===== src/rtl/spi_cmd_pkg.sv =====
// rtl/spi_cmd_pkg.sv - shared constants and types for the SPI command sequencer
//
// Purpose: command-word layout, opcode values and the sequencer state
// encoding, shared by the sequencer and anything that builds command words.
// Ports: none (package).

package spi_cmd_pkg;

  // Command word layout: [15:8] opcode, [7:0] argument (data byte or delay).
  localparam int CMD_W   = 16;
  localparam int OP_LSB  = 8;
  localparam int ARG_LSB = 0;
  localparam int ARG_W   = 8;

  localparam logic [7:0] OP_DATA   = 8'h00;
  localparam logic [7:0] OP_CS_ON  = 8'h01;
  localparam logic [7:0] OP_CS_OFF = 8'h02;
  localparam logic [7:0] OP_DELAY  = 8'h03;

  typedef enum logic [2:0] {
    IDLE  = 3'd0,
    GO    = 3'd1,
    WAIT  = 3'd2,
    STORE = 3'd3,
    DELAY = 3'd4
  } state_t;

endpackage


===== src/rtl/spi_cmd_sequencer.sv =====
// rtl/spi_cmd_sequencer.sv - command FIFO to SPI byte-engine sequencer
//
// Purpose: pops 16-bit command words from a show-ahead FIFO and executes them:
// DATA words become one-byte engine transfers whose received byte is pushed
// into a result FIFO; CS_ON/CS_OFF drive a manual chip-select; DELAY idles
// for arg+1 cycles; unknown opcodes set a sticky error and are discarded.
//
// Ports:
//   clock, reset       system clock, asynchronous active-low reset
//   enable             allows new command fetches (sampled in IDLE only)
//   cmd_data/empty/rd  command FIFO head, empty flag, pop strobe
//   res_data/wr/full   result FIFO write data, push strobe, full flag
//   eng_go/data        engine start pulse and byte to transmit
//   eng_done/result    engine completion pulse and received byte
//   cs_active          manual chip-select request
//   busy               high whenever a command is executing
//   err_opcode         sticky unknown-opcode flag
//   tx_count           completed data transfers, wraps

module spi_cmd_sequencer
  import spi_cmd_pkg::*;
#(
  parameter int OP_W  = 8,
  parameter int CNT_W = 16
) (
  input  logic             clock,
  input  logic             reset,
  input  logic             enable,
  input  logic [CMD_W-1:0] cmd_data,
  input  logic             cmd_empty,
  output logic             cmd_rd,
  output logic [7:0]       res_data,
  output logic             res_wr,
  input  logic             res_full,
  output logic             eng_go,
  output logic [7:0]       eng_data,
  input  logic             eng_done,
  input  logic [7:0]       eng_result,
  output logic             cs_active,
  output logic             busy,
  output logic             err_opcode,
  output logic [CNT_W-1:0] tx_count
);

  state_t state_q, state_d;

  logic [OP_W-1:0]  opcode;
  logic [ARG_W-1:0] arg;
  // Only the argument byte of a popped word is needed after the pop edge;
  // the opcode is fully decoded in IDLE.
  logic [ARG_W-1:0] cmd_arg_q;
  logic [7:0]       res_reg_q;
  logic [ARG_W-1:0] cnt_q;
  logic             cs_q;
  logic             err_q;
  logic [CNT_W-1:0] tx_count_q;

  assign opcode = cmd_data[OP_LSB +: OP_W];
  assign arg    = cmd_data[ARG_LSB +: ARG_W];

  // Gated by reset so no pop strobe can reach the FIFO while held in reset.
  assign cmd_rd = reset && (state_q == IDLE) && enable && !cmd_empty;

  always_ff @(posedge clock or negedge reset) begin
    if (!reset) begin
      state_q <= IDLE;
    end else begin
      state_q <= state_d;
    end
  end

  always_comb begin
    state_d = state_q;
    case (state_q)
      IDLE: begin
        if (cmd_rd) begin
          case (opcode)
            OP_DATA:  state_d = GO;
            OP_DELAY: state_d = DELAY;
            default:  state_d = IDLE;
          endcase
        end
      end
      GO:      state_d = WAIT;
      WAIT:    if (eng_done) state_d = STORE;
      STORE:   if (!res_full) state_d = IDLE;
      DELAY:   if (cnt_q == '0) state_d = IDLE;
      default: state_d = IDLE;
    endcase
  end

  always_ff @(posedge clock or negedge reset) begin
    if (!reset) begin
      cmd_arg_q  <= '0;
      res_reg_q  <= '0;
      cnt_q      <= '0;
      cs_q       <= 1'b0;
      err_q      <= 1'b0;
      tx_count_q <= '0;
    end else begin
      if (cmd_rd) begin
        cmd_arg_q <= arg;
        // CS and error side effects land on the pop edge itself, so these
        // words never leave IDLE and can be popped back to back.
        case (opcode)
          OP_DATA:   begin end
          OP_CS_ON:  cs_q  <= 1'b1;
          OP_CS_OFF: cs_q  <= 1'b0;
          OP_DELAY:  cnt_q <= arg;
          default:   err_q <= 1'b1;
        endcase
      end else if ((state_q == DELAY) && (cnt_q != '0)) begin
        cnt_q <= cnt_q - ARG_W'(1);
      end

      if ((state_q == WAIT) && eng_done) begin
        res_reg_q <= eng_result;
      end

      if (res_wr) begin
        tx_count_q <= tx_count_q + CNT_W'(1);
      end
    end
  end

  assign eng_go     = (state_q == GO);
  assign eng_data   = cmd_arg_q;
  // The result is held in res_reg_q, so a full result FIFO only delays the push.
  assign res_wr     = (state_q == STORE) && !res_full;
  assign res_data   = res_reg_q;
  assign cs_active  = cs_q;
  assign busy       = (state_q != IDLE);
  assign err_opcode = err_q;
  assign tx_count   = tx_count_q;

endmodule

===== config.mk =====
export PLATFORM = asap7
export DESIGN_NAME = spi_cmd_sequencer
export DESIGN_NICKNAME = d
export VERILOG_FILES = /design/src/rtl/spi_cmd_pkg.sv /design/src/rtl/spi_cmd_sequencer.sv
export SDC_FILE = /design/constraint.sdc
export NUM_CORES = 1
export LEC_CHECK = 0
export BUFFER_PORTS_ARGS = -buffer_cell BUFx2_ASAP7_75t_R
export CAP_MARGIN = 20
export CORE_AREA = 0.5 0.5 9.4 9.6
export CORNER = TC
export DETAILED_ROUTE_END_ITERATION = 7
export DIE_AREA = 0 0 9.9 10.1
export HOLD_SLACK_MARGIN = 15.0
export PLACE_DENSITY = 0.67
export SYNTH_ARGS = -nofsm -noshare
export SYNTH_HDL_FRONTEND = slang
export SYNTH_SLANG_ARGS = --single-unit

===== constraint.sdc =====
# times in ps, capacitances in fF
create_clock -name clock -period 970 [get_ports clock]
set_clock_uncertainty 5 [all_clocks]
set_input_delay 194 -clock clock [delete_from_list [all_inputs] [get_ports clock]]
set_output_delay 194 -clock clock [all_outputs]
set_load 0.5 [all_outputs]

==> results.cfg, run 1 <==
[route]
route.detailed.drc = 0
post_drt_via_cell_ratio = 5.87
totalWireLength_um = 583
ant_nets = 0
num_vias = 2413
first_iter_violations = 28
first_pass_iters = 4
wl_per_cell_um = 1.42

[power_and_ir_drop]
pwr_density_cell_mw_per_mm2 = 4390
leakage_nw = 29.1
ir_drop_mv = 1.06

[finish]
n_antenna_cell = 0
layout_commonest_cell = BUFx2
area_growth_pct = 26.4
seq_area_um2 = 17.1
fin_nets = 374
multiInputGateArea_um2 = 14.1
final_cell_mix = BUFx2 (73), INVx1 (46), DFFASRHQNx1 (45), TIEHIx1 (45), AO21x1 (21)
final_util_pct = 54.6
layout-drive-gt1-share_pct = 35.1
fillCellCount = 478

[synthesis]
ys_seq_elements = 45
synth_top_flop_cell = DFFASRHQNx1
synth_area_leaders = DFFASRHQNx1 (50%), XNOR2x2 (6.1%), INVx1 (5.9%)
async_reset_ff_share_pct = 100
synth_seq_area_share_pct = 50.0
synth_area_um2 = 34.1
synth_top_area_cell = DFFASRHQNx1
yosysWarnings = 1
netlist_instances = 232
yosysUniqueCellTypes = 31
synth_top_area_share_pct = 50.0
synth_area_per_cell_um2 = 0.147

[sta]
layout_worst_path_cycle_share_pct = 69.7
setup_viol = 0
relSlewSlack_pct = 48.9
worst_pin_slew_ps = 164
min_period_ps = 676
rsz0062_at_grt = false
final-max-slew-violation-count = 0
final_hold_viol_count = 0
setup_tns_ps = 0
max_freq_mhz = 1480
fin_ws_ps = 294

[clock_tree]
clkLatencyLatePin_ps = 55
cts-root-buf = BUFx2
cts_buffers = 5
cts_resized = 0
cts-hold-fix-buffers = 0
cts_setup_buffers = 0
cts.sinks = 45
clkTransAtPathRegs_ps = 38
h-tree-depth = 2
clock_path_buffers = 2
cts_tree = done

[worst_setup_path]
worst-r2r-cell-count = 8
crit_type = in2out
startpoint = reset
rr_endpoint = cnt_q[6]
r2r_start = state_q[0]
endpoint_kind = primary output
crit_path_end = cmd_rd
cp_data_arrival_time_ps = 477
cp-start-kind = primary input
critPathMaxFanout = 47
rrSetupSlack_ps = 516
cp.required_ps = 771

[floorplanning]
initial_core_util_pct = 43.2
coreArea_um2 = 78.9
dieWidth_um = 9.90
row_count = 33
die_h_um = 10.1
ios = 68
die_area_um2 = 100

[placement]
gp_congestion = 0.509
pre_cts_ws_ps = 295
io_buffers = 67
dp.final_hpwl_um = 429

[job]
cap_viol_max_count = 0

[global_routing]
grt-ovfl-total = 0
grt_pass1_vias = 2335
grt_start_max_net_pins = 48
grt_usage_pct = 7.51
grt_pass1_wl_um = 973

[worst_hold_path]
hp-class = reg2reg

[status]
status = complete, no violations
cells by family (layout without fill, tap and decap cells):
family / count (synthesis) / count (layout) / synth area share [%]
buffers and inverters: 56 / 125 / 8.64
AO/OA/AOI/OAI: 48 / 48 / 15.9
AND/OR/NAND/NOR: 69 / 69 / 19.2
XOR/XNOR: 13 / 13 / 6.11
flip-flops: 45 / 45 / 50.0
other: 1 / 45 / 0.128
area by class of cell:
type / count / share of cell area, %
Clock buffer: 8 / 1.96
Inverter: 49 / 5.31
Sequential cell: 45 / 39.6
Tie cell: 45 / 4.57
Timing Repair Buffer: 68 / 11.5
Tap cell: 66 / 4.46
Multi-Input combinational cell: 130 / 32.6
metrics by stage:
step	power, W	instances	area (um2)	hold WS, ps
2_1_floorplan	0.000135	276	36.0	48.8
3_3_place_gp	0.000159	403	42.3	51.4
3_5_place_dp	0.000160	403	42.3	50.6
4_1_cts	0.000191	411	43.1	49.6
5_1_grt	0.000198	411	43.1	51.8
6_report	0.000189	411	43.1	49.4
metal layers:
| metal | GRT usage (%) | part of all wire (%) | wire length (um) |
|---|---|---|---|
| M2 | 17.2 | 40 | 232 |
| M6 | 0 | 0 | 0 |
| M7 | 0 | 0 | 0 |
| M3 | 14.7 | 47 | 274 |
| M5 | 2.50 | 4.6 | 27 |
| M4 | 2.56 | 8.4 | 49 |
where the power goes:
group          internal (W)  switching [W]
sequential        0.0000722      0.0000137
combinational     0.0000406      0.0000309
clock             0.0000149      0.0000171
total              0.000128      0.0000617
how the worst min path moves through the flow:
stage,startpoint,to,slack [ps],cells after the start
detailed placement,err_opcode,err_opcode,51,1
global route,cnt_q[3],cnt_q[3],52,1
CTS,err_opcode,err_opcode,50,1
floorplan,err_opcode,err_opcode,49,1
global placement,err_opcode,err_opcode,51,1
finish,err_opcode,err_opcode,49,1
critical path, stage by stage:
cell,delay [ps]
BUFx2,14
BUFx3,63
INVx1,21
OR4x1,96
INVx5,43
BUFx2,28
synthesized netlist by cell type, types with 5 or more instances:
| cell | instances |
|---|---|
| INVx1 | 46 |
| DFFASRHQNx1 | 45 |
| AO21x1 | 21 |
| NOR2x1 | 16 |
| XNOR2x2 | 13 |
| AND2x2 | 11 |
| AND3x1 | 8 |
| OAI22x1 | 7 |
| OR3x1 | 7 |
| OR4x1 | 7 |
| OAI21x1 | 6 |
| OR2x2 | 6 |
| BUFx2 | 5 |
| OR5x1 | 5 |
registers in the layout, indices dropped and copies added (netlist names):
signal      flops
tx_count       16
cnt_q           8
eng_data        8
res_data        8
state_q         3
cs_active       1
err_opcode      1
Power figures use the tool's default switching activity.
==> run 2: changes to the inputs <==
PLACE_DENSITY = 0.7   (was 0.67)
clock period = 590 ps   (was 970 ps; I/O delays follow)
==> results.cfg, run 2 (synthesized netlist as in run 1, its figures left out) <==
[job]
cap_viol_max_count = 0

[route]
ant_nets = 0
wl_m3_um = 290
num_vias = 2405
first_pass_iters = 3
post_drt_via_cell_ratio = 5.84
route.detailed.drc = 0
dr_wl_m4_um = 44
totalWireLength_um = 607
wl_per_cell_um = 1.47
first_iter_violations = 76
m2Wirelength_um = 238

[sta]
min_period_ps = 446
relSlewSlack_pct = 55.1
worst_pin_slew_ps = 144
layout_worst_path_cycle_share_pct = 75.5
final_hold_viol_count = 0
fin_ws_ps = 144
setup_viol = 0
rsz0062_at_grt = false
max_freq_mhz = 2240
setup_tns_ps = 0
final-max-slew-violation-count = 0
hold_slack_ps = 48.9

[power_and_ir_drop]
ir_drop_mv = 1.70
pwr_density_cell_mw_per_mm2 = 7130
leakage_nw = 29.0
total_power_w = 0.000307

[placement]
gp_congestion = 0.540
dp.final_hpwl_um = 457
pre_cts_ws_ps = 169
io_buffers = 67

[finish]
fin_nets = 375
area_growth_pct = 26.3
layout-drive-gt1-share_pct = 35.3
final_cell_mix = BUFx2 (72), INVx1 (46), DFFASRHQNx1 (45), TIEHIx1 (45), AO21x1 (21)
largest_reg_flops = 16
n_antenna_cell = 0
layout_commonest_cell = BUFx2

[clock_tree]
h-tree-depth = 2
cts_buffers = 5
clkTransAtPathRegs_ps = 42
clock_path_buffers = 2
cts_tree = done
cts_resized = 0
cts-hold-fix-buffers = 0
cts-root-buf = BUFx2
cts_setup_buffers = 0
clkLatencyLatePin_ps = 56
cts.sinks = 45

[worst_setup_path]
endpoint_kind = primary output
critPathMaxFanout = 18
cp-start-kind = flop
cp.required_ps = 467
crit_type = reg2out
r2r_start = state_q[1]
cp_data_arrival_time_ps = 323
startpoint = state_q[1]

[floorplanning]
initial_core_util_pct = 43.2
die_area_um2 = 100
die_h_um = 10.1
ios = 68
row_count = 33
coreArea_um2 = 78.9
dieWidth_um = 9.90

[global_routing]
grt_usage_pct = 7.98
grt_pass1_wl_um = 1030
grt-ovfl-total = 0
grt_start_max_net_pins = 47
grt_pass1_vias = 2363

[worst_hold_path]
hp-class = reg2reg
hp-start = cnt_q[7]

[status]
status = complete, no violations
==> run 2: power breakdown <==
group          switching [W]  leakage (nW)  total [W]  internal [W]
logic              0.0000525          20.2   0.000119     0.0000669
clock network      0.0000299         0.801  0.0000471     0.0000172
registers          0.0000222          8.07   0.000141      0.000119
total               0.000105          29.0   0.000307      0.000203
==> run 2: routing by layer <==
metal | share of wire (%) | track usage, % | vias up
M3 | 48 | 16.1 | 128
M6 | 0 | 0 | 0
M2 | 39 | 17.2 | 1298
M7 | 0 | 0 | -
M4 | 7.2 | 2.89 | 40
M5 | 5.6 | 3.06 | 2
M1 | - | - | 937
==> run 2: final timing paths <==
path	slack, ps	endpoint	cells after the start
setup / recovery	144	cmd_rd	6
hold / removal	49	cnt_q[7]	1
setup reg to reg	181	cnt_q[6]	9
hold reg to reg	49	cnt_q[7]	1
max in group asynchronous	450	res_data[7]	2
min in group asynchronous	90	tx_count[13]	2
==> run 2: final cells by class <==
cell class	count	area, um2
Clock buffer	6	0.569
Clock inverter	2	0.146
Fill cell	456	35.8
Inverter	49	2.29
Multi-Input combinational cell	130	14.1
Sequential cell	45	17.1
Tap cell	66	1.92
Tie cell	45	1.97
Timing Repair Buffer	69	5.06
==> run 2: through the flow <==
step                utilization, %  area, um2  std cells
finish                        54.6       43.1        412
floorplan                        -       36.0        276
CTS                           54.6       43.1        412
global placement              53.7       42.4        404
global route                  54.6       43.1        412
detailed placement            53.7       42.4        404
==> run 2: worst max-delay path: stages (launching register included) <==
cell and delay [ps]:
DFFASRHQNx1 86, AND3x2 40, INVx3 9, OR4x1 38, BUFx3 37, INVx5 27
BUFx2 24
